File: src/rtl/cpu_types_pkg.sv
// Shared CPU types: machine word, instruction-cache address/frame layouts and FSM states.
// Default geometry is ICACHE_ROWS frames of one word each.
package cpu_types_pkg;

    typedef logic [31:0] word_t;

    localparam int ICACHE_ROWS  = 16;
    localparam int ICACHE_IDX_W = $clog2(ICACHE_ROWS);
    localparam int ICACHE_TAG_W = 30 - ICACHE_IDX_W;

    typedef struct packed {
        logic [ICACHE_TAG_W-1:0] tag;
        logic [ICACHE_IDX_W-1:0] idx;
        logic [1:0]              bytoff;
    } icachef_t;

    typedef struct packed {
        logic                    valid;
        logic [ICACHE_TAG_W-1:0] tag;
        word_t                   data;
    } icache_frame_t;

    typedef enum logic {
        IC_IDLE  = 1'b0,
        IC_FETCH = 1'b1
    } icache_state_t;

endpackage

File: src/rtl/icache_if.sv
// Instruction-cache bus: datapath fetch port plus memory-controller instruction port.
// The slave modport is the cache's view; master is the surrounding system's view.
interface icache_if;
    import cpu_types_pkg::*;

    logic  imemREN;
    word_t imemaddr;
    logic  ihit;
    word_t imemload;
    logic  iREN;
    word_t iaddr;
    logic  iwait;
    word_t iload;

    modport slave (
        input  imemREN, imemaddr, iwait, iload,
        output ihit, imemload, iREN, iaddr
    );

    modport master (
        output imemREN, imemaddr, iwait, iload,
        input  ihit, imemload, iREN, iaddr
    );

endinterface

File: src/rtl/icache.sv
// Direct-mapped, one-word-per-frame instruction cache with combinational hits and a blocking fill.
// Optional hit/miss counters are built when ICACHE_STATS_EN is defined.
module icache
    import cpu_types_pkg::*;
#(
    parameter int ROWS = ICACHE_ROWS
) (
    input  logic    CLK,
    input  logic    nRST,
    icache_if.slave bus
`ifdef ICACHE_STATS_EN
    ,
    output word_t   hit_count,
    output word_t   miss_count
`endif
);

    localparam int IDX_W = $clog2(ROWS);
    localparam int TAG_W = 30 - IDX_W;

    typedef struct packed {
        logic [TAG_W-1:0] tag;
        logic [IDX_W-1:0] idx;
        logic [1:0]       bytoff;
    } addr_t;

    typedef struct packed {
        logic             valid;
        logic [TAG_W-1:0] tag;
        word_t            data;
    } frame_t;

    icache_state_t r_state;
    icache_state_t w_state_next;
    frame_t        r_frames [ROWS];
    word_t         r_miss_addr;
    addr_t         w_req;
    addr_t         w_miss;
    logic          w_hit;
    logic          w_miss_start;
    logic          w_fill;

    assign w_req  = addr_t'(bus.imemaddr);
    assign w_miss = addr_t'(r_miss_addr);

    assign w_hit = bus.imemREN
                && r_frames[w_req.idx].valid
                && (r_frames[w_req.idx].tag == w_req.tag);

    assign w_miss_start = (r_state == IC_IDLE) && bus.imemREN && !w_hit;
    assign w_fill       = (r_state == IC_FETCH) && !bus.iwait;

    always_ff @(posedge CLK or negedge nRST) begin
        if (!nRST) begin
            r_state <= IC_IDLE;
        end else begin
            r_state <= w_state_next;
        end
    end

    always_comb begin
        w_state_next = r_state;
        case (r_state)
            IC_IDLE:  if (w_miss_start) w_state_next = IC_FETCH;
            IC_FETCH: if (!bus.iwait)   w_state_next = IC_IDLE;
            default:  w_state_next = IC_IDLE;
        endcase
    end

    always_comb begin
        bus.ihit     = 1'b0;
        bus.imemload = '0;
        bus.iREN     = 1'b0;
        bus.iaddr    = '0;
        case (r_state)
            IC_IDLE: begin
                if (w_hit) begin
                    bus.ihit     = 1'b1;
                    bus.imemload = r_frames[w_req.idx].data;
                end
            end
            IC_FETCH: begin
                bus.iREN  = 1'b1;
                bus.iaddr = r_miss_addr;
            end
            default: ;
        endcase
    end

    always_ff @(posedge CLK or negedge nRST) begin
        if (!nRST) begin
            r_miss_addr <= '0;
        end else if (w_miss_start) begin
            r_miss_addr <= {bus.imemaddr[31:2], 2'b00};
        end
    end

    // Frames need a real reset because valid must clear; the fill targets the latched miss index.
    for (genvar gi = 0; gi < ROWS; gi++) begin : g_frame
        always_ff @(posedge CLK or negedge nRST) begin
            if (!nRST) begin
                r_frames[gi] <= '0;
            end else if (w_fill && (w_miss.idx == IDX_W'(gi))) begin
                r_frames[gi] <= '{valid: 1'b1, tag: w_miss.tag, data: bus.iload};
            end
        end
    end

`ifdef ICACHE_STATS_EN
    word_t r_hit_count;
    word_t r_miss_count;

    always_ff @(posedge CLK or negedge nRST) begin
        if (!nRST) begin
            r_hit_count  <= '0;
            r_miss_count <= '0;
        end else begin
            if (bus.ihit)     r_hit_count  <= r_hit_count + 32'd1;
            if (w_miss_start) r_miss_count <= r_miss_count + 32'd1;
        end
    end

    assign hit_count  = r_hit_count;
    assign miss_count = r_miss_count;
`endif

endmodule

File: src/flat_wrapper.sv
// flat-port wrapper written by rule: the top's interface ports become plain ports
module icache_flat import cpu_types_pkg::*;
#(
    parameter int ROWS = ICACHE_ROWS
)
  (CLK, nRST, bus_imemREN, bus_imemaddr, bus_iwait, bus_iload, bus_ihit, bus_imemload, bus_iREN, bus_iaddr);
  icache_if bus_i ();
  input  logic CLK;
  input  logic nRST;
  input wire logic [$bits(bus_i.imemREN)-1:0] bus_imemREN;
  input wire logic [$bits(bus_i.imemaddr)-1:0] bus_imemaddr;
  input wire logic [$bits(bus_i.iwait)-1:0] bus_iwait;
  input wire logic [$bits(bus_i.iload)-1:0] bus_iload;
  output wire logic [$bits(bus_i.ihit)-1:0] bus_ihit;
  output wire logic [$bits(bus_i.imemload)-1:0] bus_imemload;
  output wire logic [$bits(bus_i.iREN)-1:0] bus_iREN;
  output wire logic [$bits(bus_i.iaddr)-1:0] bus_iaddr;
  assign bus_i.imemREN = bus_imemREN;
  assign bus_i.imemaddr = bus_imemaddr;
  assign bus_i.iwait = bus_iwait;
  assign bus_i.iload = bus_iload;
  assign bus_ihit = bus_i.ihit;
  assign bus_imemload = bus_i.imemload;
  assign bus_iREN = bus_i.iREN;
  assign bus_iaddr = bus_i.iaddr;
  icache #(.ROWS(ROWS)) u_core (.CLK(CLK), .nRST(nRST), .bus(bus_i));
endmodule
File: config.mk
export PLATFORM = asap7
export DESIGN_NAME = icache_flat
export DESIGN_NICKNAME = d
export VERILOG_FILES = /design/src/rtl/cpu_types_pkg.sv /design/src/rtl/icache_if.sv /design/src/rtl/icache.sv /design/src/flat_wrapper.sv
export SDC_FILE = /design/constraint.sdc
export NUM_CORES = 1
export LEC_CHECK = 0
export ABC_AREA = 1
export BUFFER_PORTS_ARGS = -buffer_cell BUFx2_ASAP7_75t_R
export CORE_ASPECT_RATIO = 0.6
export CORE_UTILIZATION = 24
export CORNER = TC
export CTS_BUF_LIST = BUFx16f_ASAP7_75t_R
export DETAILED_ROUTE_END_ITERATION = 8
export GPL_TIMING_DRIVEN = 0
export PLACE_DENSITY = 0.38
export SLEW_MARGIN = 5
export SYNTH_ARGS = -nofsm -noshare
export SYNTH_HDL_FRONTEND = slang
export SYNTH_SLANG_ARGS = --single-unit
export TNS_END_PERCENT = 50
File: constraint.sdc
# times in ps, capacitances in fF
create_clock -name CLK -period 1370 [get_ports CLK]
set_input_delay 205.5 -clock CLK [delete_from_list [all_inputs] [get_ports CLK]]
set_output_delay 205.5 -clock CLK [all_outputs]
set_load 2 [all_outputs]
File: asap7_excerpts/config.mk
# Some lines of asap7/config.mk
# A value set with ?= is a default, which the design's own settings replace.
export DONT_USE_CELLS          = *x1p*_ASAP7* *xp*_ASAP7*
export DONT_USE_CELLS          += SDF* ICG*
export MIN_ROUTING_LAYER       ?= M2
export MIN_CLK_ROUTING_LAYER   ?= M4
export MAX_ROUTING_LAYER       ?= M7
File: asap7_excerpts/tech.lef
# Some lines of asap7/lef/asap7_tech_1x_201209.lef
LAYER M2
  TYPE ROUTING ;
  DIRECTION HORIZONTAL ;
  WIDTH 0.018 ;
  PITCH 0.045 0.036 ;
END M2
LAYER M3
  TYPE ROUTING ;
  DIRECTION VERTICAL ;
  PITCH 0.036 ;
  WIDTH 0.018 ;
END M3
LAYER M4
  TYPE ROUTING ;
  DIRECTION HORIZONTAL ;
  PITCH 0.048 ;
  WIDTH 0.024 ;
END M4
LAYER M5
  TYPE ROUTING ;
  DIRECTION VERTICAL ;
  PITCH 0.048 ;
  WIDTH 0.024 ;
END M5
LAYER M6
  TYPE ROUTING ;
  DIRECTION HORIZONTAL ;
  PITCH 0.064 ;
  WIDTH 0.032 ;
END M6
LAYER M7
  TYPE ROUTING ;
  DIRECTION VERTICAL ;
  PITCH 0.064 ;
  WIDTH 0.032 ;
  TYPE ROUTING ;
  DIRECTION VERTICAL ;
END M7
# Some lines of asap7/lef/asap7sc7p5t_28_R_1x_220121a.lef
SITE asap7sc7p5t
  CLASS CORE ;
  SIZE 0.054 BY 0.270 ;
END asap7sc7p5t
File: asap7_excerpts/setRC.tcl
# Some lines of asap7/setRC.tcl
# kohm/um and fF/um, for estimates until the routed wires are extracted.
set_layer_rc -layer M2 -resistance 4.62311E-02 -capacitance 1.84542E-01
set_layer_rc -layer M3 -resistance 3.63251E-02 -capacitance 1.53955E-01
set_layer_rc -layer M4 -resistance 2.03083E-02 -capacitance 1.89434E-01
set_layer_rc -layer M5 -resistance 1.93005E-02 -capacitance 1.71593E-01
set_layer_rc -layer M6 -resistance 1.18619E-02 -capacitance 1.76146E-01
set_layer_rc -layer M7 -resistance 1.25311E-02 -capacitance 1.47030E-01
set_wire_rc -signal -resistance 3.23151E-02 -capacitance 1.73323E-01
set_wire_rc -clock -resistance 5.13971E-02 -capacitance 1.44549E-01
File: asap7_excerpts/cells.lib
/* Excerpt of the cell library that the flow read, with its values unchanged. It holds, for a
   selection of cell families, the type with the most total area after synthesis of the first run.
   Some cells of the worst setup path after layout of the first run are included. Delay tables are
   given for some arcs of that path, cut to the rows and columns near its slews and loads. All files
   have the units and conditions of the first. Other cells, attributes and tables are omitted. */
/* asap7/lib/NLDM/asap7sc7p5t_AO_RVT_TT_nldm_211120.lib.gz */
library (asap7sc7p5t_AO_RVT_TT_nldm_211120) {
  delay_model : table_lookup;
  capacitive_load_unit (1,ff);
  leakage_power_unit : "1pW";
  time_unit : "1ps";
  voltage_unit : "1V";
  input_threshold_pct_fall : 50;
  input_threshold_pct_rise : 50;
  nom_temperature : 25;
  nom_voltage : 0.7;
  output_threshold_pct_fall : 50;
  output_threshold_pct_rise : 50;
  slew_lower_threshold_pct_fall : 10;
  slew_lower_threshold_pct_rise : 10;
  slew_upper_threshold_pct_fall : 90;
  slew_upper_threshold_pct_rise : 90;
  operating_conditions (PVT_0P7V_25C) {
    process : 1;
    temperature : 25;
    voltage : 0.7;
  }
  lu_table_template (delay_template_7x7_x1) {
    variable_1 : input_net_transition;
    variable_2 : total_output_net_capacitance;
  }
  cell (AO21x1_ASAP7_75t_R) {
    area : 0.08748;
    leakage_power () {
      value : 121.333;
    }
    pin (Y) {
      direction : output;
      function : "(A1 * A2) + (B)";
    }
    pin (A1) {
      direction : input;
      capacitance : 0.556025;
    }
    pin (A2) {
      direction : input;
      capacitance : 0.57002;
    }
    pin (B) {
      direction : input;
      capacitance : 0.570737;
    }
  }
  cell (AOI21x1_ASAP7_75t_R) {
    area : 0.11664;
    pin (Y) {
      direction : output;
      function : "(!A1 * !B) + (!A2 * !B)";
      timing () {
        related_pin : "A1";
        timing_sense : negative_unate;
        timing_type : combinational;
        cell_fall (delay_template_7x7_x1) {
          index_1 ("20, 40");
          index_2 ("0.72, 1.44");
          values ( \
            "12.3065, 14.8763", \
            "15.9235, 19.3821" \
          );
        }
      }
    }
    pin (A1) {
      direction : input;
      capacitance : 1.11252;
    }
    pin (A2) {
      direction : input;
      capacitance : 0.963289;
    }
    pin (B) {
      direction : input;
      capacitance : 1.13437;
    }
  }
}
/* asap7/lib/NLDM/asap7sc7p5t_INVBUF_RVT_TT_nldm_220122.lib.gz */
library (asap7sc7p5t_INVBUF_RVT_TT_nldm_211120) {
  lu_table_template (delay_template_7x7_x1) {
    variable_1 : input_net_transition;
    variable_2 : total_output_net_capacitance;
  }
  cell (BUFx12f_ASAP7_75t_R) {
    area : 0.26244;
    pin (Y) {
      direction : output;
      function : "A";
      timing () {
        related_pin : "A";
        timing_sense : positive_unate;
        timing_type : combinational;
        cell_fall (delay_template_7x7_x1) {
          index_1 ("5, 10");
          index_2 ("5.76, 11.52, 23.04");
          values ( \
            "16.2531, 18.6136, 22.5512", \
            "18.1214, 20.4883, 24.4453" \
          );
        }
      }
    }
    pin (A) {
      direction : input;
      capacitance : 2.34288;
    }
  }
  cell (INVx5_ASAP7_75t_R) {
    area : 0.10206;
    pin (Y) {
      direction : output;
      function : "!A";
      timing () {
        related_pin : "A";
        timing_sense : negative_unate;
        timing_type : combinational;
        cell_rise (delay_template_7x7_x1) {
          index_1 ("20, 40, 80");
          index_2 ("5.76, 11.52");
          values ( \
            "13.6322, 18.6898", \
            "18.4145, 25.2708", \
            "24.9926, 34.5325" \
          );
        }
      }
    }
    pin (A) {
      direction : input;
      capacitance : 2.90749;
    }
  }
}
/* asap7/lib/NLDM/asap7sc7p5t_SEQ_RVT_TT_nldm_220123.lib */
library (asap7sc7p5t_SEQ_RVT_TT_nldm_220123) {
  cell (DFFASRHQNx1_ASAP7_75t_R) {
    area : 0.37908;
    leakage_power () {
      value : 288.555;
    }
    pin (QN) {
      direction : output;
      function : "IQN";
    }
    pin (CLK) {
      direction : input;
      capacitance : 0.462899;
    }
    pin (D) {
      direction : input;
      capacitance : 0.561679;
    }
    pin (RESETN) {
      direction : input;
      capacitance : 0.73979;
    }
    pin (SETN) {
      direction : input;
      capacitance : 1.07945;
    }
    ff (IQN,IQNN) {
      clear : "!SETN";
      clocked_on : "CLK";
      next_state : "!D";
      preset : "!RESETN";
    }
  }
}
/* asap7/lib/NLDM/asap7sc7p5t_SIMPLE_RVT_TT_nldm_211120.lib.gz */
library (asap7sc7p5t_SIMPLE_RVT_TT_nldm_211120) {
  lu_table_template (delay_template_7x7_x1) {
    variable_1 : input_net_transition;
    variable_2 : total_output_net_capacitance;
  }
  cell (NAND2x1_ASAP7_75t_R) {
    area : 0.08748;
    leakage_power () {
      value : 91.2355;
    }
    pin (Y) {
      direction : output;
      function : "(!A) + (!B)";
    }
    pin (A) {
      direction : input;
      capacitance : 0.990183;
    }
    pin (B) {
      direction : input;
      capacitance : 0.990331;
    }
  }
  cell (NAND3x1_ASAP7_75t_R) {
    area : 0.16038;
    pin (Y) {
      direction : output;
      function : "(!A) + (!B) + (!C)";
      timing () {
        related_pin : "A";
        timing_sense : negative_unate;
        timing_type : combinational;
        cell_fall (delay_template_7x7_x1) {
          index_1 ("40, 80, 160");
          index_2 ("2.88, 5.76, 11.52");
          values ( \
            "22.8364, 32.2364, 48.2353", \
            "29.0211, 41.6064, 60.9784", \
            "36.195, 53.3133, 79.241" \
          );
        }
      }
    }
    pin (A) {
      direction : input;
      capacitance : 1.29358;
    }
    pin (B) {
      direction : input;
      capacitance : 1.26033;
    }
    pin (C) {
      direction : input;
      capacitance : 1.208;
    }
  }
  cell (NOR2x1_ASAP7_75t_R) {
    area : 0.08748;
    leakage_power () {
      value : 82.0628;
    }
    pin (Y) {
      direction : output;
      function : "(!A * !B)";
    }
    pin (A) {
      direction : input;
      capacitance : 1.00136;
    }
    pin (B) {
      direction : input;
      capacitance : 1.01718;
    }
  }
  cell (NOR2x2_ASAP7_75t_R) {
    area : 0.1458;
    pin (Y) {
      direction : output;
      function : "(!A * !B)";
      timing () {
        related_pin : "B";
        timing_sense : negative_unate;
        timing_type : combinational;
        cell_fall (delay_template_7x7_x1) {
          index_1 ("10, 20, 40, 80");
          index_2 ("1.44, 2.88");
          values ( \
            "9.17407, 11.6296", \
            "11.8038, 14.945", \
            "15.4181, 19.7415", \
            "20.3562, 26.1443" \
          );
        }
      }
    }
    pin (A) {
      direction : input;
      capacitance : 1.93079;
    }
    pin (B) {
      direction : input;
      capacitance : 2.05083;
    }
  }
}
Word-level counts from Yosys, hierarchy flattened

Cells that the tools add are included.
Widths: inputs -> output; s select.

Flip-flop bits (word level): 975
Bits of input ports: 68
Output and inout port bits: 66
Logic and storage cells: 105

$lt $le $gt $ge: 1
Equal/unequal tests: 16
Multiplexer cells: 12
Bitwise gates (word level): 2
Reduce and logical (&&, ||, !) cells: 24

Operator list:

| cell               | number |
|---|---|
| $bmux 59 s4        | 1 |
| $mux 59            | 2 |
| $mux 32            | 3 |
| $eq 4x4->1 const B | 8 |
| $eq 26x26->1       | 1 |
| $logic_and 1x1->1  | 21 |
| $eq 4x3->1 const B | 4 |
| $eq 4x2->1 const B | 2 |
| $ge 5x5->1 const B | 1 |
| $mux 1             | 5 |
| $not 4->5          | 1 |
| $eq 4x1->1 const B | 1 |
| $logic_not 4->1    | 1 |
| $logic_not 1->1    | 2 |
| $pmux 1 s2         | 1 |
| $not 1->1          | 1 |

Logic depth before layout (Yosys ltp)

Gate-level depths: netlist of the first run.

Depth in word-level cells: 10
Mapped depth: 20
Gate-level depth less buffers: 17

Worst setup path after synthesis of the first run

OpenSTA, ideal clock, no wires.

Path type: in2out
From: input port bus_imemaddr[4]
To: output port bus_imemload[10]
Arrival: 528.4 ps
Required time: 1164.5 ps
Path slack: 636.1 ps
Stages: 15
Buffers on the path: 4
Cells stage by stage: BUFx4f > INVx2 > BUFx6f > BUFx2 > AOI21x1 > NAND2x1 > AOI21x1 > OR3x1 > NAND3x1 > NOR2x1 > NAND2x1 > NOR2x1 > NAND3x2 > BUFx12f > NOR2x2

Longest elaborated chain between the ends: 8
Elaborated cells between the ends (all ways): 9

Ends and longest elaborated chain:

| what                                                     | RTL line                                 | RTL |
|---|---|---|
| from (decl)                                              | flat_wrapper.sv:11                       | `input wire logic [$bits(bus_i.imemaddr)-1:0] bus_imemaddr;` |
| $not 4->5 (implied by the code) (*)                      | icache.sv:47, icache.sv:48, icache.sv:79 |  |
| $bmux 59 s4 (*)                                          | icache.sv:47, icache.sv:48, icache.sv:79 |  |
| $mux 59 (implied by the code) (*) (2 in series)          | icache.sv:47                             | `&& r_frames[w_req.idx].valid` |
| $eq 26x26->1 / $logic_and 1x1->1 (equally long branches) | icache.sv:48, icache.sv:47               |  |
| $logic_and 1x1->1                                        | icache.sv:48                             | `&& (r_frames[w_req.idx].tag == w_req.tag);` |
| $mux 32 (*)                                              | icache.sv:77                             | `if (w_hit) begin` |
| $mux 32 (*)                                              | icache.sv:75                             | `case (r_state)` |
| to (decl)                                                | flat_wrapper.sv:15                       | `output wire logic [$bits(bus_i.imemload)-1:0] bus_imemload;` |

Mark *: on every way between the ends. The rest lies on a longest branch, timed or not. The select of a mux whose other input is x is not followed.

Final worst setup path of the first run

From: input port bus_imemaddr[2]
To: output port bus_imemload[26]

The elaborated chain is that of the path after synthesis.

Use of the excerpt's cells after synthesis of the first run

Instances and area:

| cell                          | number | area (um^2) |
|---|---|---|
| DFFASRHQNx1                   | 975    | 369.603 |
| AO21x1                        | 1583   | 138.481 |
| NOR2x1                        | 1130   | 98.852 |
| AOI21x1                       | 318    | 37.092 |
| NAND2x1                       | 353    | 30.880 |
| NAND3x1                       | 26     | 4.170 |
| NOR2x2                        | 22     | 3.208 |
| BUFx12f                       | 10     | 2.624 |
| INVx5                         | 2      | 0.204 |
| types not in the excerpt (26) | 1257   | 102.293 |
| all cells                     | 5676   | 787.407 |

Worst setup path after layout of the first run, arc by arc

With extracted wires. A load is pins plus wire; the timer also models wire resistance, so a delay can differ from the table's value at that load.

Path type: in2out
Arrival at the input port: 205.5 ps

Arcs:

| cell    | pins    | edges        | input wire delay (ps) | input transition (ps) | fanout | load (fF) | arc delay (ps) | arrival at the output (ps) |
|---|---|---|---|---|---|---|---|---|
| BUFx12f | A to Y  | fall to fall | 0.5                   | 1.5                   | 9      | 14.81     | 15.7           | 221.7 |
| INVx5   | A to Y  | fall to rise | 5.8                   | 24.2                  | 6      | 6.83      | 15.3           | 242.9 |
| BUFx3   | A to Y  | rise to rise | 0.5                   | 18.8                  | 10     | 22.17     | 35.2           | 278.6 |
| BUFx3   | A to Y  | rise to rise | 27.0                  | 110.3                 | 10     | 21.20     | 56.7           | 362.3 |
| AOI21x1 | A2 to Y | rise to fall | 16.2                  | 88.5                  | 1      | 1.05      | 20.1           | 398.5 |
| AOI21x1 | A2 to Y | fall to rise | 0.1                   | 24.3                  | 1      | 1.24      | 17.1           | 415.8 |
| AOI21x1 | A1 to Y | rise to fall | 0.1                   | 32.2                  | 1      | 1.05      | 15.9           | 431.8 |
| NAND2x1 | B to Y  | fall to rise | 0.1                   | 21.6                  | 1      | 4.42      | 28.6           | 460.5 |
| NAND3x1 | A to Y  | rise to fall | 2.0                   | 47.8                  | 2      | 4.29      | 28.2           | 490.7 |
| NAND3x1 | C to Y  | fall to rise | 1.8                   | 40.9                  | 1      | 1.04      | 28.4           | 520.9 |
| NOR2x1  | A to Y  | rise to fall | 0.1                   | 27.7                  | 1      | 0.98      | 16.5           | 537.5 |
| NAND2x1 | A to Y  | fall to rise | 0.0                   | 16.0                  | 1      | 0.98      | 15.4           | 553.0 |
| NOR2x1  | A to Y  | rise to fall | 0.0                   | 16.5                  | 1      | 3.62      | 22.2           | 575.2 |
| NAND3x2 | A to Y  | fall to rise | 0.7                   | 31.6                  | 6      | 22.09     | 47.4           | 623.2 |
| BUFx12f | A to Y  | rise to rise | 29.8                  | 150.7                 | 10     | 21.58     | 43.8           | 696.8 |
| NOR2x2  | B to Y  | rise to fall | 7.8                   | 37.1                  | 1      | 0.76      | 12.9           | 717.5 |
| BUFx2   | A to Y  | fall to fall | 0.1                   | 14.1                  | 1      | 2.10      | 23.0           | 740.6 |

Arrival: 740.7 ps
Required time: 1164.5 ps
Path slack: 423.8 ps

==> flow_metrics.env, run 1 <==
export IMPL_intPower_w=0.00240
export IMPL_grt_pass1_vias=50100
export IMPL_timing_hold_worst_class="flop to flop"
export IMPL_finalCritPeriodShare_pct=69.1
export IMPL_crit_family="simple AND/OR/NAND/NOR gates"
export IMPL_cts_sinks=975
export IMPL_num_fill_cells=14900
export IMPL_finalWorstPathRequiredPeriod_ps=946
export IMPL_overall_die_area_um2=3520
export IMPL_power_leakage_nw=548
export IMPL_place_gp_congestion=0.621
export IMPL_core_region_area_um2=3270
export IMPL_cp_cell_sequence="BUFx12f, INVx5, BUFx3, BUFx3, AOI21x1, AOI21x1, AOI21x1, NAND2x1, NAND3x1, NAND3x1, NOR2x1, NAND2x1, NOR2x1, NAND3x2, BUFx12f, NOR2x2, BUFx2"
export IMPL_clkPwrFrac_pct=17.6
export IMPL_syn_area_per_cell_um2=0.139
export IMPL_drt_iter0_drc=1389
export IMPL_worst_endpoint_arrival_ps=741
export IMPL_cp_slowest_stage_delay_ps=57
export IMPL_hold_worst_slack_ps=56.1
export IMPL_synthDistinctLibCells=35
export IMPL_regToRegStartpoint="u_core.r_state"
export IMPL_drt_pre_antenna_iters=5
export IMPL_synth_seq_cells=975
export IMPL_post_drt_wl_per_cell_um=4.92
export IMPL_final_common_cell="AO21x1_ASAP7_75t_R"
export IMPL_fraction_of_final_layout_cells_with_drive_strength_greater_than_1_pct=13.0
export IMPL_finish_net_count=6918
export IMPL_critPathMostFrequentCell="AOI21x1_ASAP7_75t_R"
export IMPL_crit_fanout=10
export IMPL_final_max_slew_violation_count=0
export IMPL_cts_repair_resized_insts=0
export IMPL_power_density_nw_per_um2=4200
export IMPL_htree_num_levels=2
export IMPL_power_switching_w=0.00131
export IMPL_vdd_drop_max_uv=1640
export IMPL_grt_remaining_overflow=0
export IMPL_finalHoldViolCount=0
export IMPL_cts_tree="done"
export IMPL_final_instance_count_excl_fill=7389
export IMPL_crit_required_ps=1165
export IMPL_post_dp_hpwl_um=26500
export IMPL_placement_rows=164
export IMPL_area_overhead_vs_synth_pct=12.2
export IMPL_synth_cell_area_um2=787
export IMPL_clockRootBuffer="BUFx16f_ASAP7_75t_R"
export IMPL_cts_path_max_buffers=3
export IMPL_placement_setup_worst_slack_ps=426
export IMPL_layout_common_cells="AO21x1_ASAP7_75t_R, NOR2x1_ASAP7_75t_R, DFFASRHQNx1_ASAP7_75t_R, TIEHIx1_ASAP7_75t_R, BUFx2_ASAP7_75t_R"
export IMPL_grt_pass1_wl_um=46200
export IMPL_ant_nets=0
export IMPL_crit_path_start="bus_imemaddr[2]"
export IMPL_power_switching_fraction_pct=35.3
export IMPL_rsz0062_at_grt="no"
export IMPL_cts_repair_timing_setup_buffer_count=0
export IMPL_setup_tns_final_ps=0
export IMPL_cts_hold_buf=0
export IMPL_actual_transition_at_the_worst_max_transition_pin_ps=242
export IMPL_total_cts_buffers=57
export IMPL_total_power_consumption_w=0.00371
export IMPL_die_h_um=46.4
export IMPL_seq_power_share_pct=47.7
export IMPL_syn_instance_count=5676
export IMPL_initial_core_utilization_pct=24.1
export IMPL_worst_path_cell_with_the_longest_stage_delay="BUFx3_ASAP7_75t_R"
export IMPL_cap_viol_max_count=0
export IMPL_place_inst=7285
export IMPL_synth_warnings=1
export IMPL_finalSetupViolations=0
export IMPL_die_width_um=75.9
export IMPL_run_status="finished clean"
export IMPL_drt_wl_total_um=36400
export IMPL_clock_skew_ps=12.9
export IMPL_synth_seq_area_share_pct=46.9
export IMPL_portBuffers=125
export IMPL_clock_fmax_mhz=1060
export IMPL_worst_setup_path_start_kind="input port"
export IMPL_grt_util_all_layers_pct=11.9
export IMPL_relSlewSlack_pct=24.3
export IMPL_combinational_power_share_pct=34.8
export IMPL_clock_latency_ps=102
export IMPL_critPathKind="input port to output port"
export IMPL_pin_count_of_the_biggest_net_entering_global_routing=82
export IMPL_post_route_worst_setup_slack_ps=424
export IMPL_hold_path_startpoint="u_core.r_frames[943]"
export IMPL_routed_via_density=8.68
export IMPL_n_antenna_cell=0
export IMPL_num_vias=64200
export IMPL_critical_path_buf_inv_count=6
export IMPL_cp_end_kind="output port"
export IMPL_io_pins=134
export IMPL_drt_drc_violations_left=0
export IMPL_clkSlewWorstSetupHoldPaths_ps=17
-- power by group through the flow --
| stage | clock [W] | sequential (W) | combinational, W |
|---|---|---|---|
| floorplan | 0 | 0.00173 | 0.00107 |
| global placement | 0 | 0.00183 | 0.00126 |
| detailed placement | 0 | 0.00178 | 0.00127 |
| CTS | 0.000658 | 0.00176 | 0.00127 |
| global route | 0.000682 | 0.00179 | 0.00134 |
| finish | 0.000651 | 0.00177 | 0.00129 |
-- synthesized netlist by cell type, drive strengths merged --
| library cell | instances | area share (%) |
|---|---|---|
| NOR3 | 9 | 0.18 |
| BUF | 489 | 5.3 |
| AND3 | 70 | 0.78 |
| NAND2 | 354 | 3.9 |
| AOI21 | 318 | 4.7 |
| XNOR2 | 1 | 0.020 |
| OR4 | 1 | 0.013 |
| XOR2 | 6 | 0.12 |
| DFFASRHQN | 975 | 47 |
| AOI22 | 1 | 0.019 |
| TIELO | 1 | 0.0056 |
| AND4 | 1 | 0.013 |
| NAND3 | 27 | 0.57 |
| AOI211 | 2 | 0.044 |
| INV | 306 | 1.7 |
| AO21 | 1583 | 18 |
| OR3 | 6 | 0.067 |
| OA21 | 8 | 0.10 |
| AO32 | 8 | 0.12 |
| AND2 | 112 | 1.2 |
| OR2 | 16 | 0.18 |
| TIEHI | 1 | 0.0056 |
| NOR2 | 1152 | 13 |
| OAI21 | 229 | 3.4 |
-- sequential cells by signal, indices dropped and copies added (netlist names) --
register	cells
u_core.r_state	1
u_core.r_miss_addr	30
u_core.r_frames	944
-- metrics by stage --
step | instance area [µm²] | util, %
2_1_floorplan | 830 | -
3_3_place_gp | 854 | 26.1
3_5_place_dp | 860 | 26.3
4_1_cts | 883 | 27.0
5_1_grt | 883 | 27.0
6_report | 883 | 27.0
-- area by class of cell --
type	instances	area, µm²	share of cell area, %
Multi-Input combinational cell	3904	363	41.1
Inverter	306	13.5	1.53
Clock buffer	58	18.6	2.11
Buffer	489	41.5	4.70
Clock inverter	46	4.55	0.515
Tie cell	977	42.7	4.84
Tap cell	494	14.4	1.63
Timing Repair Buffer	140	15.8	1.79
Sequential cell	975	370	41.8
-- final timing paths --
path,to,slack [ps],cells after the start
min,u_core.r_frames[943],56,1
max in group asynchronous,u_core.r_frames[908],812,6
max reg2reg,u_core.r_frames[239],901,8
min reg2reg,u_core.r_frames[943],56,1
min in group asynchronous,u_core.r_miss_addr[25],96,1
max,bus_imemload[26],424,17
-- logic make-up after synthesis --
family | after synthesis | synth area share [%]
xor+xnor | 7 | 0.143
compound gates | 2149 | 26.0
flops | 975 | 46.9
buf+inv | 795 | 6.99
simple gates | 1748 | 19.9
other cells | 2 | 0.0111
-- routing by layer --
layer / track usage (%) / wire length (µm) / vias to the layer above
M1: - / - / 19900
M2: 32.9 / 17000 / 38900
M3: 18.3 / 13600 / 5013
M4: 6.93 / 5240 / 301
M5: 1.11 / 482 / 10
M6: 0.149 / 50 / 0
M7: 0 / 0 / -
Power figures use the tool's default switching activity.
==> inputs of run 2 (changes only) <==
--- a/config.mk
+++ b/config.mk
@@ -5,7 +5,7 @@
 export SDC_FILE = /design/constraint.sdc
 export NUM_CORES = 1
 export LEC_CHECK = 0
-export ABC_AREA = 1
+export ABC_AREA = 0
 export BUFFER_PORTS_ARGS = -buffer_cell BUFx2_ASAP7_75t_R
 export CORE_ASPECT_RATIO = 0.6
 export CORE_UTILIZATION = 24
@@ -13,7 +13,7 @@
 export CTS_BUF_LIST = BUFx16f_ASAP7_75t_R
 export DETAILED_ROUTE_END_ITERATION = 8
 export GPL_TIMING_DRIVEN = 0
-export PLACE_DENSITY = 0.38
+export PLACE_DENSITY = 0.39
 export SLEW_MARGIN = 5
 export SYNTH_ARGS = -nofsm -noshare
 export SYNTH_HDL_FRONTEND = slang
==> constraint.sdc (replaced) <==
# times in ps, capacitances in fF
create_clock -name CLK -period 790 [get_ports CLK]
set_input_delay 118.5 -clock CLK [delete_from_list [all_inputs] [get_ports CLK]]
set_output_delay 118.5 -clock CLK [all_outputs]
set_load 2 [all_outputs]
==> run 2 against run 1 <==
  * The run now ends with negative setup slack unresolved
  * Combinational power up 59%
  * Critical endpoint is now bus_imemload[21]
  * Critical path depth down 2
  * Power up 64%
  * Via count up 1.9%
  * Flip-flop and latch count unchanged
  * Register-to-register slack worse by 620 ps
  * Synthesized cell count down 4.0%
  * First-iteration DRC count up 35%
  * Clock power up 71%
==> flow_metrics.env, run 2 <==
export IMPL_worst_setup_path_endpoint="bus_imemload[21]"
export IMPL_finalCritPeriodShare_pct=100
export IMPL_largestRegisters="u_core.r_frames (944), u_core.r_miss_addr (30), u_core.r_state (1)"
export IMPL_fraction_of_final_layout_cells_with_drive_strength_greater_than_1_pct=22.6
export IMPL_hold_worst_slack_ps=31.0
export IMPL_postSynth_asyncResetShare_pct=100
export IMPL_power_density_nw_per_um2=7000
export IMPL_drt_wl_total_um=36100
export IMPL_layout_common_cells="DFFASRHQNx1_ASAP7_75t_R, TIEHIx1_ASAP7_75t_R, AO21x1_ASAP7_75t_R"
export IMPL_critical_path_buf_inv_count=6
export IMPL_drt_drc_violations_left=0
export IMPL_drt_iter0_drc=1869
export IMPL_synth_seq_cells=975
export IMPL_num_vias=65400
export IMPL_initial_core_utilization_pct=24.1
export IMPL_timing_hold_worst_class="input port to asynchronous set/reset pin"
export IMPL_grt_pass1_wl_um=45900
export IMPL_synth_cells_most_frequent="DFFASRHQNx1_ASAP7_75t_R, AO21x1_ASAP7_75t_R, AND3x1_ASAP7_75t_R"
export IMPL_core_region_area_um2=3200
export IMPL_synthDistinctLibCells=39
export IMPL_cp_cell_sequence="BUFx2, BUFx3, BUFx2, NAND2x1, OA211x2, OR3x1, NAND3x1, AND4x2, AND5x1, AND4x1, AND5x2, BUFx6f, BUFx6f, OA21x2, BUFx2"
export IMPL_seq_power_share_pct=48.0
export IMPL_cts_tree="done"
export IMPL_place_gp_congestion=0.628
export IMPL_synth_cell_area_um2=773
export IMPL_worstRegToRegCells=11
export IMPL_clock_latency_ps=104
export IMPL_total_cts_buffers=56
export IMPL_synth_warnings=1
export IMPL_area_overhead_vs_synth_pct=12.5
export IMPL_crit_family="simple AND/OR/NAND/NOR gates"
export IMPL_post_drt_wl_per_cell_um=5.04
export IMPL_power_leakage_nw=603
export IMPL_die_h_um=46.0
export IMPL_vdd_drop_max_uv=2360
export IMPL_crit_path_start="bus_imemaddr[4]"
export IMPL_ant_nets=0
export IMPL_run_status="finished with violations"
export IMPL_synth_seq_area_share_pct=47.8
export IMPL_io_pins=134
export IMPL_final_max_slew_violation_count=0
export IMPL_regToRegStartpoint="u_core.r_frames[524]"
export IMPL_failed_checks="negative setup slack"
export IMPL_max_flop_register="u_core.r_frames"
export IMPL_finalHoldViolCount=0
export IMPL_routed_via_density=9.13
export IMPL_post_dp_hpwl_um=26400
export IMPL_portBuffers=119
export IMPL_ys_dominant_reg_cell="DFFASRHQNx1_ASAP7_75t_R"
export IMPL_yosys_area_top_type_share_pct=47.8
export IMPL_crit_fanout=10
export IMPL_grt_pass1_vias=50200
export IMPL_cp_slowest_stage_delay_ps=59
export IMPL_finalWorstPathRequiredPeriod_ps=791
export IMPL_die_width_um=75.3
export IMPL_largest_register_ff_count=944
export IMPL_cts_sinks=975
export IMPL_power_switching_fraction_pct=35.0
export IMPL_clkSlewWorstSetupHoldPaths_ps=16
export IMPL_finalSetupViolations=1
export IMPL_critPathMostFrequentCell="BUFx2_ASAP7_75t_R"
export IMPL_placement_rows=162
export IMPL_post_route_worst_setup_slack_ps=-1.01
export IMPL_yosys_top_cells_area="DFFASRHQNx1_ASAP7_75t_R, AO21x1_ASAP7_75t_R, AND3x1_ASAP7_75t_R, AOI21x1_ASAP7_75t_R, OA211x2_ASAP7_75t_R"
export IMPL_critPathKind="input port to output port"
export IMPL_clockRootBuffer="BUFx16f_ASAP7_75t_R"
export IMPL_finish_net_count=6694
export IMPL_synth_top_cell_by_area="DFFASRHQNx1_ASAP7_75t_R"
export IMPL_n_antenna_cell=0
export IMPL_pin_count_of_the_biggest_net_entering_global_routing=83
export IMPL_dpl_cell_area_um2=844
export IMPL_worst_path_cell_with_the_longest_stage_delay="BUFx2_ASAP7_75t_R"
export IMPL_rsz0062_at_grt="no"
export IMPL_syn_area_per_cell_um2=0.142
export IMPL_rr_endpoint="u_core.r_miss_addr[10]"
export IMPL_actual_transition_at_the_worst_max_transition_pin_ps=299
export IMPL_worst_endpoint_arrival_ps=673
export IMPL_fin_area_um2=869
export IMPL_crit_required_ps=672
export IMPL_htree_num_levels=2
export IMPL_ff2ff_setup_slack_ps=277
export IMPL_total_power_consumption_w=0.00608
export IMPL_drt_pre_antenna_iters=4
export IMPL_grt_remaining_overflow=0
export IMPL_path_depth=15
export IMPL_setup_tns_final_ps=-1.01
export IMPL_cp_end_kind="output port"
export IMPL_clock_fmax_mhz=1260
export IMPL_syn_instance_count=5450
export IMPL_relSlewSlack_pct=6.66
export IMPL_overall_die_area_um2=3460
export IMPL_combinational_power_share_pct=33.7
export IMPL_power_switching_w=0.00213
export IMPL_clkPwrFrac_pct=18.3
export IMPL_library_cell_with_the_highest_instance_count_after_synthesis="DFFASRHQNx1_ASAP7_75t_R"
export IMPL_clock_skew_ps=15.8
export IMPL_cts_path_max_buffers=3
export IMPL_cap_viol_max_count=0
export IMPL_grt_util_all_layers_pct=12.0
export IMPL_worst_setup_path_start_kind="input port"
export IMPL_intPower_w=0.00395
export IMPL_cts_hold_buf=0
run 2: cell count changes after synthesis, sizes merged, moves of 30 or more:
| cell | change |
|---|---|
| AND2 | +66 |
| AND3 | +515 |
| AO21 | -862 |
| AOI21 | +78 |
| BUF | +72 |
| INV | +77 |
| NAND2 | +129 |
| NOR2 | -779 |
| OA21 | +74 |
| OA211 | +381 |
| OAI21 | -206 |
| OAI22 | +30 |
| OR3 | +107 |
run 2: cells by family after synthesis:
logic type,share of synthesized area (%)
flip-flops,47.8
buffers and inverters,7.72
AND/OR/NAND/NOR,21.0
XOR/XNOR,0.270
AO/OA/AOI/OAI,23.1
other,0.0113
run 2: power by group through the flow:
stage	registers (W)	logic (W)	clock network (W)
6_report	0.00292	0.00205	0.00111
5_1_grt	0.00295	0.00213	0.00117
4_1_cts	0.00292	0.00202	0.00112
3_5_place_dp	0.00295	0.00201	0
3_3_place_gp	0.00303	0.00199	0
2_1_floorplan	0.00289	0.00162	0
run 2: metal layers:
| layer | up-vias | track usage [%] | wire length [µm] |
|---|---|---|---|
| M6 | 0 | 0 | 17 |
| M5 | 6 | 1.25 | 553 |
| M3 | 5377 | 19.0 | 13900 |
| M7 | - | 0 | 0 |
| M1 | 19900 | - | - |
| M4 | 353 | 6.70 | 5470 |
| M2 | 39700 | 32.5 | 16200 |
run 2: through the flow:
step                      std cells  setup WS [ps]  util [%]
after detailed placement       7045          -99.5      26.4
after floorplan                6425            161         -
after global routing           7162           1.31      27.1
after global placement         7032          -1517      26.2
final                          7162          -1.01      27.1
after CTS                      7155          0.461      27.1
run 2: final cells by class:
type,count,area (µm²)
Buffer,560,44.3
Clock buffer,57,18.3
Clock inverter,49,3.72
Fill cell,14600,2330
Inverter,383,16.8
Multi-Input combinational cell,3529,344
Sequential cell,975,370
Tap cell,488,14.2
Tie cell,977,42.7
Timing Repair Buffer,144,15.6
run 2: timing repair:
item | in CTS | in global routing
gates resized for setup | 47 | 32
pin swaps | 1 | 3
endpoints found under the setup margin | 33 | 31
setup buffers | 5 | 6
endpoints found under the hold margin | 0 | 0
gates cloned | 0 | 1
run 2: worst min-delay path by stage:
stage / to / from / slack [ps]
2_1_floorplan: u_core.r_frames[154] / u_core.r_frames[154] / 55
3_3_place_gp: u_core.r_frames[33] / u_core.r_frames[33] / 57
3_5_place_dp: u_core.r_frames[154] / u_core.r_frames[154] / 57
4_1_cts: u_core.r_frames[228] / nRST / 10
5_1_grt: u_core.r_frames[228] / nRST / 22
6_report: u_core.r_frames[231] / nRST / 31
==> inputs of run 3 (changes only) <==
--- a/config.mk
+++ b/config.mk
@@ -13,8 +13,8 @@
 export CTS_BUF_LIST = BUFx16f_ASAP7_75t_R
 export DETAILED_ROUTE_END_ITERATION = 8
 export GPL_TIMING_DRIVEN = 0
-export PLACE_DENSITY = 0.39
-export SLEW_MARGIN = 5
+export PLACE_DENSITY = 0.38
+export SLEW_MARGIN = 20
 export SYNTH_ARGS = -nofsm -noshare
 export SYNTH_HDL_FRONTEND = slang
 export SYNTH_SLANG_ARGS = --single-unit
==> constraint.sdc (replaced) <==
# times in ps, capacitances in fF
create_clock -name CLK -period 860 [get_ports CLK]
set_input_delay 129 -clock CLK [delete_from_list [all_inputs] [get_ports CLK]]
set_output_delay 129 -clock CLK [all_outputs]
set_load 2 [all_outputs]
==> run 3 against run 2 <==
  * The run still ends with negative setup slack unresolved
  * Hold slack got worse by 0.94 ps
  * Clock skew decreased by 2.0 ps
  * Critical path depth decreased by 1
  * Via count about the same
  * Setup slack got worse by 6.6 ps
  * Sequential power decreased by 8.2%
  * Critical endpoint unchanged
  * Die area unchanged
  * Utilization about the same
  * Flip-flop and latch count unchanged
  * Clock-buffer cell count decreased by 1
==> flow_metrics.env, run 3 (synthesis gave the netlist of run 2 again) <==
export IMPL_run_status="finished with violations"
export IMPL_failed_checks="negative setup slack"
export IMPL_clock_skew_ps=13.7
export IMPL_n_antenna_cell=0
export IMPL_cts_hold_buf=0
export IMPL_worstRegToRegCells=11
export IMPL_cp_end_kind="output port"
export IMPL_cts_sinks=975
export IMPL_core_region_area_um2=3200
export IMPL_timing_hold_worst_class="input port to asynchronous set/reset pin"
export IMPL_htree_num_levels=2
export IMPL_clock_fmax_mhz=1150
export IMPL_m4_wirelength_um=4840
export IMPL_clock_latency_ps=101
export IMPL_multi_input_gate_area_um2=343
export IMPL_drt_iter0_drc=1699
export IMPL_relSlewSlack_pct=29.9
export IMPL_grt_util_all_layers_pct=11.8
export IMPL_final_instance_count_excl_fill=7148
export IMPL_largestRegisters="u_core.r_frames (944), u_core.r_miss_addr (30), u_core.r_state (1)"
export IMPL_clockRootBuffer="BUFx16f_ASAP7_75t_R"
export IMPL_post_route_worst_setup_slack_ps=-7.65
export IMPL_hold_worst_slack_ps=30.1
export IMPL_post_dp_hpwl_um=26500
export IMPL_finalSetupViolations=22
export IMPL_ant_nets=0
export IMPL_place_inst=7048
export IMPL_postLayoutCoreUtil_pct=27.1
export IMPL_cts_tree="done"
export IMPL_die_width_um=75.3
export IMPL_largest_register_ff_count=944
export IMPL_grt_remaining_overflow=0
export IMPL_pin_count_of_the_biggest_net_entering_global_routing=76
export IMPL_area_overhead_vs_synth_pct=12.3
export IMPL_grt_pass1_wl_um=45400
export IMPL_power_density_nw_per_um2=6420
export IMPL_cap_viol_max_count=0
export IMPL_crit_required_ps=731
export IMPL_total_cts_buffers=55
export IMPL_worst_endpoint_arrival_ps=739
export IMPL_final_max_slew_violation_count=0
export IMPL_critPathKind="input port to output port"
export IMPL_finalCritPeriodShare_pct=101
export IMPL_num_vias=65300
export IMPL_num_fill_cells=14800
export IMPL_wl_m2_um=16700
export IMPL_initial_core_utilization_pct=24.1
export IMPL_portBuffers=119
export IMPL_m3WireLength_um=13500
export IMPL_layout_common_cells="DFFASRHQNx1_ASAP7_75t_R, TIEHIx1_ASAP7_75t_R, AO21x1_ASAP7_75t_R"
export IMPL_placement_rows=162
export IMPL_max_flop_register="u_core.r_frames"
export IMPL_crit_fanout=10
export IMPL_finalHoldViolCount=0
export IMPL_rsz0062_at_grt="no"
export IMPL_drt_pre_antenna_iters=5
export IMPL_drt_wl_total_um=35600
export IMPL_finalWorstPathRequiredPeriod_ps=868
export IMPL_die_h_um=46.0
export IMPL_clkSlewWorstSetupHoldPaths_ps=18
export IMPL_total_power_consumption_w=0.00557
export IMPL_io_pins=134
export IMPL_place_gp_congestion=0.636
export IMPL_actual_transition_at_the_worst_max_transition_pin_ps=224
export IMPL_routed_via_density=9.14
export IMPL_cts_repair_timing_setup_buffer_count=0
export IMPL_total_area_of_sequential_cells_um2=370
export IMPL_power_leakage_nw=600
export IMPL_vdd_drop_max_uv=2130
export IMPL_post_drt_wl_per_cell_um=4.98
export IMPL_setup_tns_final_ps=-52.8
export IMPL_worst_setup_path_start_kind="input port"
export IMPL_overall_die_area_um2=3460
export IMPL_drt_drc_violations_left=0
export IMPL_finish_net_count=6685
export IMPL_grt_pass1_vias=49900
export IMPL_fraction_of_final_layout_cells_with_drive_strength_greater_than_1_pct=22.5
export IMPL_cts_path_max_buffers=3
[run 3: cell count changes in the layout (fill, tap and decap cells not counted), sizes merged]
cell / delta
INV: -7
BUF: -9
CKINVDC: +2
[run 3: critical path, stage by stage]
cell and delay, ps:
BUFx6f_ASAP7_75t_R 18, BUFx6f_ASAP7_75t_R 31, BUFx3_ASAP7_75t_R 45, BUFx4f_ASAP7_75t_R 49
OA211x2_ASAP7_75t_R 40, OR3x1_ASAP7_75t_R 38, NAND3x1_ASAP7_75t_R 27, AND4x1_ASAP7_75t_R 51
AND5x1_ASAP7_75t_R 47, AND4x1_ASAP7_75t_R 41, AND5x2_ASAP7_75t_R 68, BUFx4f_ASAP7_75t_R 44
OA21x2_ASAP7_75t_R 31, BUFx2_ASAP7_75t_R 22
[run 3: repair_timing]
item                       4_1_cts  5_1_grt
resized for setup                3       15
setup endpoints to repair       29       24
pin swaps                        0        1
[run 3: routing by layer]
metal,vias to the layer above,part of all wire [%],GRT usage [%]
M1,19900,-,-
M2,39800,47,33.2
M3,5285,38,18.5
M4,336,14,5.71
M5,9,1.5,1.22
M6,0,0.20,0.139
M7,-,0,0
[run 3: cell type report]
class | count | area share (%)
Sequential cell | 975 | 42.6
Timing Repair Buffer | 135 | 1.82
Clock buffer | 56 | 2.07
Inverter | 383 | 1.94
Tie cell | 977 | 4.92
Buffer | 561 | 4.98
Clock inverter | 44 | 0.470
Multi-Input combinational cell | 3529 | 39.6
Tap cell | 488 | 1.64
[run 3: power breakdown]
part / internal (W) / switching, W / total, W
logic: 0.000904 / 0.000968 / 0.00187
registers: 0.00225 / 0.000434 / 0.00268
clock network: 0.000469 / 0.000546 / 0.00101
total: 0.00362 / 0.00195 / 0.00557
[run 3: path summary, 6_finish.rpt]
kind | endpoint | startpoint | slack (ps)
max in group asynchronous | u_core.r_frames[496] | nRST | 423
setup reg to reg | u_core.r_miss_addr[24] | u_core.r_frames[765] | 329
hold / removal | u_core.r_frames[288] | nRST | 30
min in group CLK | u_core.r_miss_addr[12] | bus_imemaddr[12] | 53
hold reg to reg | u_core.r_frames[632] | u_core.r_frames[632] | 56
setup / recovery | bus_imemload[21] | bus_imemaddr[2] | -8
[run 3: metrics by stage]
step | setup WS (ps) | cell area, µm²
after floorplan | 210 | 815
after global placement | -1466 | 838
after detailed placement | -25.0 | 845
after CTS | 3.38 | 867
after global routing | 2.11 | 868
final | -7.65 | 868
